===== config.mk =====
export PLATFORM = ihp-sg13g2
export DESIGN_NAME = ex_mem
export DESIGN_NICKNAME = d
export VERILOG_FILES = /design/src/rtl/ex_mem.sv
export SDC_FILE = /design/constraint.sdc
export NUM_CORES = 1
export LEC_CHECK = 0
export ABC_CLOCK_PERIOD_IN_PS = 800
export BUFFER_PORTS_ARGS = -buffer_cell sg13g2_buf_4
export CAP_MARGIN = 20
export CORE_MARGIN = 22
export CORE_UTILIZATION = 45
export DETAILED_ROUTE_END_ITERATION = 10
export PLACE_DENSITY = 0.78
export SLEW_MARGIN = 20
export SYNTH_ARGS = -nofsm -noshare
export SYNTH_HDL_FRONTEND = slang
export SYNTH_SLANG_ARGS = --single-unit

===== constraint.sdc =====
create_clock -name clk -period 0.8 [get_ports clk]
set_clock_uncertainty 0.05 [all_clocks]
set_input_delay 0.08 -clock clk [delete_from_list [all_inputs] [get_ports clk]]
set_output_delay 0.08 -clock clk [all_outputs]
set_load 0.1 [all_outputs]

===== src/rtl/ex_mem.sv =====
// ex_mem: EX -> MEM pipeline register of the five-stage MIPS core.
// Captures the EX stage's GPR write request (wd/wreg/wdata) and HI/LO write
// request (hi/lo/whilo) and presents them to MEM. Also holds the
// multiply-accumulate scratch state (hilo/cnt) that is fed back to EX so a
// two-cycle MADD/MSUB survives its own stall.
//
// Ports:
//   clk, rst              rising-edge clock, synchronous active-high reset
//   flush                 clears the whole stage (exception/eret)
//   stall[5:0]            global stall vector (bit3 EX, bit4 MEM)
//   ex_wd/wreg/wdata      GPR write request from EX
//   ex_hi/lo/whilo        HI/LO write request from EX
//   hilo_i, cnt_i         MADD/MSUB partial result and counter from EX
//   mem_*                 registered EX request presented to MEM
//   hilo_o, cnt_o         registered partial result / counter back to EX
module ex_mem (
    input  logic        clk,
    input  logic        rst,
    input  logic        flush,
    input  logic [5:0]  stall,
    input  logic [4:0]  ex_wd,
    input  logic        ex_wreg,
    input  logic [31:0] ex_wdata,
    input  logic [31:0] ex_hi,
    input  logic [31:0] ex_lo,
    input  logic        ex_whilo,
    input  logic [63:0] hilo_i,
    input  logic [1:0]  cnt_i,
    output logic [4:0]  mem_wd,
    output logic        mem_wreg,
    output logic [31:0] mem_wdata,
    output logic [31:0] mem_hi,
    output logic [31:0] mem_lo,
    output logic        mem_whilo,
    output logic [63:0] hilo_o,
    output logic [1:0]  cnt_o
);

    logic bubble;
    logic pass;

    // EX stalled while MEM runs: inject a NOP into MEM and keep the partial.
    assign bubble = stall[3] & ~stall[4];
    assign pass   = ~stall[3];

    always_ff @(posedge clk) begin
        if (rst || flush) begin
            mem_wd    <= 5'd0;
            mem_wreg  <= 1'b0;
            mem_wdata <= 32'd0;
            mem_hi    <= 32'd0;
            mem_lo    <= 32'd0;
            mem_whilo <= 1'b0;
            hilo_o    <= 64'd0;
            cnt_o     <= 2'd0;
        end else if (bubble) begin
            mem_wd    <= 5'd0;
            mem_wreg  <= 1'b0;
            mem_wdata <= 32'd0;
            mem_hi    <= 32'd0;
            mem_lo    <= 32'd0;
            mem_whilo <= 1'b0;
            hilo_o    <= hilo_i;
            cnt_o     <= cnt_i;
        end else if (pass) begin
            mem_wd    <= ex_wd;
            mem_wreg  <= ex_wreg;
            mem_wdata <= ex_wdata;
            mem_hi    <= ex_hi;
            mem_lo    <= ex_lo;
            mem_whilo <= ex_whilo;
            // Next multi-cycle op starts from cnt=0.
            hilo_o    <= 64'd0;
            cnt_o     <= 2'd0;
        end
        // Otherwise hold: EX and MEM both stalled.
    end

endmodule

==> results of run 1 <==
==> through the flow <==
stage / setup TNS, ns / utilization / cells / area, um^2 / hold WS [ns]
CTS: -5.227 / 0.9593 / 1585 / 30430 / 0.002334
floorplan: 0 / - / 850 / 15920 / 0.1352
detailed placement: -5.256 / 0.6796 / 1263 / 21560 / 0.2049
global placement: -2.641 / 0.6796 / 1263 / 21560 / 0.2012
==> repair_timing <==
action,CTS
setup buffers,87
gates resized for setup,273
hold endpoints to repair,169
endpoints found under the setup margin,169
hold buffers,177
==> logic make-up after synthesis <==
family                 Yosys count
and+or+nand+nor                274
other                            1
muxes                           66
DFF                            169
AOI/OAI and AO/OA              103
buffers and inverters           69
==> results.yml, run 1 <==
sta:
  grt-worst-endpoint: "hilo_o[4]"
  worst_endpoint_kind: "top-level output"
clock_tree:
  htree_levels: 5
  clock_sinks: 169
  clock-root-buffer: "buf_8"
  clock_path_buffers: 3
  cts_buffers: 49
yosys:
  synth_compound_area_frac: 0.06493
  synth_top_area_frac: 0.5753
  yosys.area.top_type: "dfrbpq_1"
  synthXorXnorAreaFrac: 0
  synth_ff_type: "dfrbpq_1"
  yosys-top-cells-area: "dfrbpq_1 (58%), mux2_1 (8.3%), a21oi_1 (6.5%)"
  yosysMostFrequentCell: "dfrbpq_1"
  synthSimpleGateAreaFrac: 0.1895
  synth-seq-cells: 169
  synthCells: 682
  synth_cell_types: 14
  synth_comb_area_leader: "simple AND/OR/NAND/NOR gates"
  netlist_area_um2: 14390
  synth.area.mux_share: 0.08321
  avgSynthCellArea_um2: 21.10
  yosysSeqAreaShare: 0.5753
  yosys_warnings: 1
  yosys-top-cells-count: "dfrbpq_1 (169), a21oi_1 (103), nand2b_1 (103), nand3_1 (103)"
grt:
  grt_max_degree: 17
run_status:
  error: "[ERROR DPL-0038] Utilization greater than 100%, impossible to legalize"
  outcome: "aborted with a tool error"
  stop_stage: "global routing (5_1_grt)"
place:
  dpl.hpwl_mm: 32.61
  dp_slack_ns: -0.1022
  io_buffer_count: 342
  place.gp.congestion: 0.6156
die:
  io_pins: 347
  die_w_um: 222.8
  start_util: 0.4537
  die_h_um: 222.8
  rows: 47
==> inputs of run 2 (changes only) <==
ABC_CLOCK_PERIOD_IN_PS = 1000   (was 800)
CORE_UTILIZATION = 40   (was 45)
PLACE_DENSITY = default   (was 0.78)
PLACE_DENSITY_LB_ADDON = 0.15   (was default)
clock period = 1 ns   (was 0.8 ns; I/O delays follow)
==> results.yml, run 2 <==
clock_tree:
  clkLatencyLatePin_ns: 0.37
  ctsResizeCount: 0
  path_clk_slew_ns: 0.03
  htree_levels: 5
  clock-root-buffer: "buf_8"
  cts_tree: "built"
  clock_sinks: 169
  cts_buffers: 49
  clock_path_buffers: 3
route:
  drt-metal2-wl_mm: 21.53
  drc: 0
  vias: 7513
  vias_per_cell: 5.094
  first_iter_violations: 378
  wirelength_mm: 41.91
  wl_metal4_mm: 1.163
  ant_nets: 0
  dr.pass1.iters: 4
  dr_wl_metal3_mm: 19.22
  wl_per_cell_um: 28.41
sta:
  drv_slew: 0
  setup_ws_ns: 0.01599
  maxSlewHeadroom: 0.9009
  final.period_utilization: 0.9840
  grt_setup_unrepaired: "no"
  finalHoldViolations: 0
  fin_hold_ws_ns: 0.02129
  worst_pin_slew_ns: 0.2484
  finalSetupViolCount: 0
  fmax_ghz: 1.016
  drv_fanout: 1
  tns_ns: 0
  layout_min_cycle_time_ns: 0.9840
setup_path:
  timing.critical_path.mode_cell: "dlygate4sd3_1"
  critical_path_class: "in2reg"
  worstPathArrival_ns: 1.19
  slowest_delay_ns: 0.40
  end_kind: "register"
  cp-start-kind: "primary input"
  cp_top_family: "buffers and inverters"
  crit_fanout: 5
  worstPathCellList: "dlygate4sd3_1 > buf_4 > nor2_2 > dlygate4sd3_1 > and3_1"
  cp_num_buf_inv: 3
  cp_slowest_cell: "dlygate4sd3_1"
  required_ns: 1.20
power:
  p_seq_frac: 0.498
  clkPwrFrac: 0.373
  power_switching_mw: 3.528
  p_leak_nw: 939.3
  p_int_mw: 15.36
  p_sw_frac: 0.1868
  comb_power_share: 0.129
  powerDensity_nw_per_um2: 751.1
  irDropWorstVdd_uv: 17620
place:
  place.gp.congestion: 0.6110
  dp_slack_ns: -0.07443
  dpl.hpwl_mm: 30.66
  place_inst: 1240
  io_buffer_count: 342
die:
  die_h_um: 233.7
  die_w_um: 233.7
  start_util: 0.4016
  rows: 50
  die_area_um2: 54610
  design.core.area_um2: 35830
  io_pins: 347
  nWellTaps: 0
final_layout:
  seqCellArea_um2: 8279
  area_delta_synth_final_pct: 74.70
  fill_cells: 1554
  diodes: 0
  drive_above_1_share: 0.3003
  layout_common_cells: "buf_4 (348), dlygate4sd3_1 (175), dfrbpq_1 (169), tiehi (169)"
  finalNetCount: 1646
  multi_input_area_um2: 4859
  largest_reg_flops: 64
  final_common_cell: "buf_4"
  final_cell_count_no_fill: 1475
  regMostFlops: "hilo_o"
yosys:
  yosysMostFrequentCell: "dfrbpq_1"
  synth_cell_types: 14
  yosysSeqAreaShare: 0.5753
  yosys_warnings: 1
  netlist_area_um2: 14390
  synth_top_area_frac: 0.5753
  synth_ff_type: "dfrbpq_1"
  yosys-top-cells-count: "dfrbpq_1 (169), a21oi_1 (103), nand2b_1 (103), nand3_1 (103)"
  yosys.area.top_type: "dfrbpq_1"
  yosys-top-cells-area: "dfrbpq_1 (58%), mux2_1 (8.3%), a21oi_1 (6.5%)"
  synth-seq-cells: 169
  synthCells: 682
  avgSynthCellArea_um2: 21.10
grt:
  first_global_vias: 8243
  antenna_found_initial: 0
  overflow: 0
  grt_max_degree: 17
  grt_first_pass_wirelength_mm: 62.55
  grt_usage: 0.1016
job:
  cap_violations: 0
worst_hold_path:
  worstHoldPathType: "in2reg"
run_status:
  failed_checks: "max-fanout violations"
  outcome: "finished with violations"
run 2: cell counts after synthesis:
Identical to the previous run, type by type.
run 2: routing by layer:
layer | track usage | part of all wire | vias up
Metal5 | 0 | 0 | -
Metal1 | - | - | 3930
Metal3 | 0.1657 | 0.46 | 102
Metal2 | 0.2454 | 0.51 | 3481
Metal4 | 0.004504 | 0.028 | 0
run 2: power groups by stage:
stage                     Clock (mW)  Combinational (mW)  Sequential, mW
after global routing            7.44                2.57            9.42
after global placement             0                1.93            9.48
final                           7.04                2.43            9.41
after floorplan                    0               0.678            10.0
after CTS                       7.13                2.39            9.41
after detailed placement           0                1.94            9.49
run 2: final timing paths:
path	startpoint	to	slack [ns]	depth (start not counted)
min reg2reg	mem_wd[3]$_SDFFE_PP0N_	mem_wd[3]$_SDFFE_PP0N_	0.26	2
max reg2reg	hilo_o[56]$_SDFFE_PP0P_	hilo_o[56]$_SDFFE_PP0P_	0.05	3
min	stall[3]	mem_wdata[16]$_SDFFE_PP0N_	0.02	4
max	flush	hilo_o[22]$_SDFFE_PP0P_	0.02	5
run 2: worst register-to-register path: stages, from the launching register on:
cell and delay [ns]:
dfrbpq_1 0.19, mux2_1 0.09, dlygate4sd3_1 0.37, and3_1 0.13
run 2: what timing repair did:
action,in CTS,in global routing
hold buffers,174,1
hold endpoints to repair,169,2
setup buffers,0,2
setup endpoints to repair,0,1
run 2: logic make-up (layout without fill, tap and decap cells):
family,count (synthesis),after routing,share of synthesized area
multiplexers,66,66,0.08321
buffers and inverters,69,694,0.08661
AO/OA/AOI/OAI,103,103,0.06493
flip-flops,169,169,0.5753
other,1,169,0.0005043
AND/OR/NAND/NOR,274,274,0.1895
run 2: area by class of cell:
cell class                 instances  area share
timing repair buffer             636      0.3669
sequential                       169      0.3293
multi-input combinational        443      0.1933
clock buffer                      49     0.05983
tie                              169     0.04878
clock inverter                     9    0.001948
run 2: metrics by stage:
| stage | instance area [um^2] | power (mW) | util |
|---|---|---|---|
| 5_1_grt | 25140 | 19.42 | 0.7016 |
| 3_3_place_gp | 20710 | 11.41 | 0.5779 |
| 3_5_place_dp | 20720 | 11.42 | 0.5781 |
| 2_1_floorplan | 15610 | 10.69 | - |
| 4_1_cts | 25110 | 18.93 | 0.7008 |
| 6_report | 25140 | 18.88 | 0.7016 |
Note: power is estimated with default switching activity, not from simulation.
==> inputs of run 3 (changes only) <==
RECOVER_POWER = 50   (was default)
==> results.yml, run 3 (synthesis results as in run 2) <==
setup_path:
  end_kind: "register"
  critical_path_class: "in2reg"
  worstPathCellList: "dlygate4sd3_1 > buf_4 > nor2_2 > buf_1 > buf_4 > buf_1 > and3_1"
  crit_fanout: 8
  cp_top_family: "buffers and inverters"
  r2r_cells: 3
  worstPathArrival_ns: 1.18
  required_ns: 1.20
  cp-start-kind: "primary input"
  critical_path_depth: 7
  timing.rr.start: "hilo_o[56]$_SDFFE_PP0P_"
  r2r-end: "hilo_o[56]$_SDFFE_PP0P_"
  rrSetupSlack_ns: 0.04
  slowest_delay_ns: 0.39
  cp_slowest_cell: "dlygate4sd3_1"
  cp_num_buf_inv: 5
sta:
  finalSetupViolCount: 0
  worst_pin_slew_ns: 0.2485
  finalHoldViolations: 0
  drv_slew: 0
  grt_setup_unrepaired: "no"
  fmax_ghz: 1.019
  drv_fanout: 1
  maxSlewHeadroom: 0.9009
  layout_min_cycle_time_ns: 0.9809
  setup_ws_ns: 0.01907
  final.period_utilization: 0.9809
route:
  drt-metal2-wl_mm: 21.61
  first_iter_violations: 368
  wl_per_cell_um: 28.44
  wirelength_mm: 41.95
  ant_nets: 0
  vias: 7509
  dr.pass1.iters: 4
  vias_per_cell: 5.091
  drc: 0
  dr_wl_metal3_mm: 19.25
  wl_metal4_mm: 1.081
job:
  cap_violations: 0
place:
  dpl.hpwl_mm: 30.66
  dp_slack_ns: -0.07443
  io_buffer_count: 342
  place.gp.congestion: 0.6110
clock_tree:
  clkLatencyLatePin_ns: 0.37
  clock-root-buffer: "buf_8"
  cts_buffers: 49
  path_clk_slew_ns: 0.03
  cts_tree: "built"
  ctsResizeCount: 0
  clock_path_buffers: 3
  htree_levels: 5
  clock_sinks: 169
worst_hold_path:
  worstHoldPathType: "in2reg"
  holdPathEnd: "mem_wdata[16]$_SDFFE_PP0N_"
  min_path_cells: 4
  worstHoldStart: "stall[3]"
run_status:
  outcome: "finished with violations"
  failed_checks: "max-fanout violations"
grt:
  antenna_found_initial: 0
  first_global_vias: 8243
  grt_first_pass_wirelength_mm: 62.55
  grt_usage: 0.1016
  grt_max_degree: 17
  overflow: 0
power:
  irDropWorstVdd_uv: 17600
  powerDensity_nw_per_um2: 755.8
  p_total_mw: 18.87
  p_leak_nw: 937.6
die:
  die_w_um: 233.7
  start_util: 0.4016
  design.core.area_um2: 35830
  rows: 50
  nWellTaps: 0
  die_area_um2: 54610
  io_pins: 347
  die_h_um: 233.7
final_layout:
  final_common_cell: "buf_4"
  finalNetCount: 1646
  area_delta_synth_final_pct: 73.44
  largest_reg_flops: 64
  diodes: 0
  drive_above_1_share: 0.2983
  layout_common_cells: "buf_4 (321), dlygate4sd3_1 (175), dfrbpq_1 (169), tiehi (169)"
  regMostFlops: "hilo_o"
==> run 3: through the flow <==
stage	area (um^2)	hold WS, ns	TNS, ns	std cells	util
floorplan	15610	0.1552	0	850	-
global placement	20710	0.2248	0	1239	0.5779
detailed placement	20720	0.2281	-0.5337	1240	0.5781
global route	24960	0.02060	0	1475	0.6966
CTS	25110	0.002353	0	1472	0.7008
finish	24960	0.02534	0	1475	0.6966
==> run 3: repair_timing <==
item                       4_1_cts  5_1_grt
setup buffers                    0        2
hold endpoints to repair       169        2
hold buffers                   174        1
setup endpoints to repair        0        1
==> run 3: cell type report <==
type,instances,area (um^2)
multi-input cells,443,4859
flip-flops and latches,169,8279
repair buffers,636,9043
tie cells,169,1227
fillers,1602,10870
clock inverters,9,48.99
clock buffers,49,1504
==> run 3: power breakdown <==
part	internal, mW	total (mW)	switching (mW)
Combinational	1.22	2.41	1.20
Clock	4.77	7.05	2.27
Sequential	9.35	9.41	0.0581
==> run 3: tightest hold or removal path: stages <==
cell and delay (ns):
buf_4 0.10, buf_8 0.10, nand3_1 0.04, a21oi_1 0.05
==> run 3: layer usage <==
layer,global-route usage,share of wire,vias to the layer above
Metal3,0.1657,0.46,97
Metal1,-,-,3931
Metal4,0.004504,0.026,4
Metal5,0,0.00029,-
Metal2,0.2454,0.52,3477
==> run 3: how the worst max path moves through the flow <==
stage	start	to	slack (ns)
floorplan	hilo_o[10]$_SDFFE_PP0P_	hilo_o[10]$_SDFFE_PP0P_	0.10
global placement	stall[4]	hilo_o[9]$_SDFFE_PP0P_	0.09
detailed placement	stall[4]	hilo_o[0]$_SDFFE_PP0P_	-0.07
CTS	flush	hilo_o[22]$_SDFFE_PP0P_	0.02
global route	hilo_o[44]$_SDFFE_PP0P_	hilo_o[44]$_SDFFE_PP0P_	0.008
finish	flush	hilo_o[21]$_SDFFE_PP0P_	0.02
==> inputs of run 4 (changes only) <==
BUFFER_PORTS_ARGS = default   (was -buffer_cell sg13g2_buf_4)
DONT_BUFFER_PORTS = 1   (was default)
==> results.yml, run 4 (synthesis results as in run 2) <==
route:
  ant_nets: 0
  drc: 0
  wirelength_mm: 44.79
  wl_metal4_mm: 1.861
  dr.pass1.iters: 4
  dr_wl_metal3_mm: 19.69
  wl_per_cell_um: 31.39
  first_iter_violations: 467
  drt-metal2-wl_mm: 23.24
  vias_per_cell: 5.395
  vias: 7699
power:
  p_seq_frac: 0.509
  clkPwrFrac: 0.380
  p_leak_nw: 992.5
  power_switching_mw: 3.338
  powerDensity_nw_per_um2: 765.4
  irDropWorstVdd_uv: 24150
  p_sw_frac: 0.1807
  comb_power_share: 0.110
  p_int_mw: 15.13
clock_tree:
  clock-root-buffer: "buf_8"
  cts_setup_buffers: 0
  clock_sinks: 169
  path_clk_slew_ns: 0.03
  clock_path_buffers: 3
  cts_buffers: 49
  htree_levels: 5
  cts_tree: "built"
  clkLatencyLatePin_ns: 0.37
die:
  die_w_um: 233.7
  die_area_um2: 54610
  rows: 50
  die_h_um: 233.7
  start_util: 0.4016
  design.core.area_um2: 35830
  io_pins: 347
  nWellTaps: 0
worst_hold_path:
  worstHoldStart: "stall[3]"
  min_path_cells: 2
  worstHoldPathType: "in2reg"
  holdPathEnd: "mem_wdata[6]$_SDFFE_PP0N_"
final_layout:
  drive_above_1_share: 0.1612
  regMostFlops: "hilo_o"
  area_delta_synth_final_pct: 67.69
  final_common_cell: "dlygate4sd3_1"
  finalNetCount: 1598
  layout_common_cells: "dlygate4sd3_1 (384), dfrbpq_1 (169), tiehi (169)"
  largest_reg_flops: 64
  fill_cells: 1546
  diodes: 0
run_status:
  outcome: "finished with violations"
  failed_checks: "negative hold slack, max-fanout violations, negative setup slack"
setup_path:
  cp-start-kind: "register"
  required_ns: 1.20
  r2r_cells: 3
  timing.rr.start: "hilo_o[15]$_SDFFE_PP0P_"
  critical_path_class: "reg2reg"
  rrSetupSlack_ns: -0.02
  crit_fanout: 2
  end_kind: "register"
  r2r-end: "hilo_o[15]$_SDFFE_PP0P_"
  worstPathArrival_ns: 1.22
place:
  dp_slack_ns: 0.03361
  dpl.hpwl_mm: 26.15
  io_buffer_count: 0
  place.gp.congestion: 0.6272
grt:
  antenna_found_initial: 0
  grt_usage: 0.09061
  overflow: 0
  grt_max_degree: 273
  grt_first_pass_wirelength_mm: 55.98
  first_global_vias: 7194
sta:
  fmax_ghz: 0.9843
  finalSetupViolCount: 1
  finalHoldViolations: 28
  drv_slew: 0
  fin_hold_ws_ns: -0.1030
  layout_min_cycle_time_ns: 1.016
  final.period_utilization: 1.016
  tns_ns: -0.01592
  drv_fanout: 7
  setup_ws_ns: -0.01592
  maxSlewHeadroom: 0.8231
  worst_pin_slew_ns: 0.4435
job:
  cap_violations: 0
==> run 4: cell count changes in the layout (fill, tap and decap cells not counted) <==
| cell | before | now |
|---|---|---|
| buf_4 | 321 | 16 |
| dlygate4sd3_1 | 175 | 384 |
| buf_2 | 44 | 162 |
| buf_1 | 71 | 24 |
| buf_8 | 57 | 34 |
==> run 4: how the worst max path moves through the flow <==
stage | startpoint | slack (ns) | endpoint
finish | hilo_o[15]$_SDFFE_PP0P_ | -0.02 | hilo_o[15]$_SDFFE_PP0P_
global placement | rst | 0.07 | mem_hi[7]$_SDFFE_PP0N_
detailed placement | rst | 0.03 | mem_hi[7]$_SDFFE_PP0N_
floorplan | hilo_o[10]$_SDFFE_PP0P_ | 0.10 | hilo_o[10]$_SDFFE_PP0P_
CTS | mem_wdata[31]$_SDFFE_PP0N_ | 0.02 | mem_wdata[31]
global route | mem_wdata[0]$_SDFFE_PP0N_ | -0.05 | mem_wdata[0]$_SDFFE_PP0N_
==> run 4: through the flow <==
stage	util	cells	hold WS [ns]	area, um^2	total power [mW]
floorplan	-	850	0.1552	15610	10.69
global placement	0.4522	984	0.1608	16200	10.63
detailed placement	0.4522	984	0.1637	16200	10.65
CTS	0.5912	1252	-0.1530	21190	18.15
global route	0.6735	1427	-0.01829	24130	18.95
finish	0.6735	1427	-0.1030	24130	18.47
==> run 4: metal layers <==
layer   vias up  global-route usage  part of all wire
Metal5        -                   0          0.000089
Metal1     3832                   -                 -
Metal2     3664              0.2185              0.52
Metal4        2            0.006113             0.042
Metal3      201              0.1463              0.44
==> run 4: final cells by class <==
| cell class | count | area [um^2] | area share |
|---|---|---|---|
| Clock buffer | 49 | 1504 | 0.06233 |
| Sequential cell | 169 | 8279 | 0.3431 |
| Clock inverter | 9 | 48.99 | 0.002030 |
| Multi-Input combinational cell | 443 | 4859 | 0.2013 |
| Tie cell | 169 | 1227 | 0.05082 |
| Timing Repair Buffer | 588 | 8216 | 0.3404 |
==> run 4: timing repair <==
item | CTS | global route
endpoints found under the setup margin | 0 | 11
resized for setup | 0 | 11
hold buffers | 210 | 175
endpoints found under the hold margin | 169 | 100
==> run 4: power groups by stage <==
stage               clock [mW]  combinational, mW  sequential (mW)
finish                    7.02               2.04             9.41
global route              7.40               2.13             9.42
CTS                       7.07               1.67             9.40
detailed placement           0               1.16             9.48
global placement             0               1.16             9.48
floorplan                    0              0.678             10.0
==> run 4: worst max-delay path, cell delays in order, from the launching register on <==
cell           delay, ns
dfrbpq_1            0.20
mux2_1              0.12
and3_1              0.14
dlygate4sd3_1       0.39
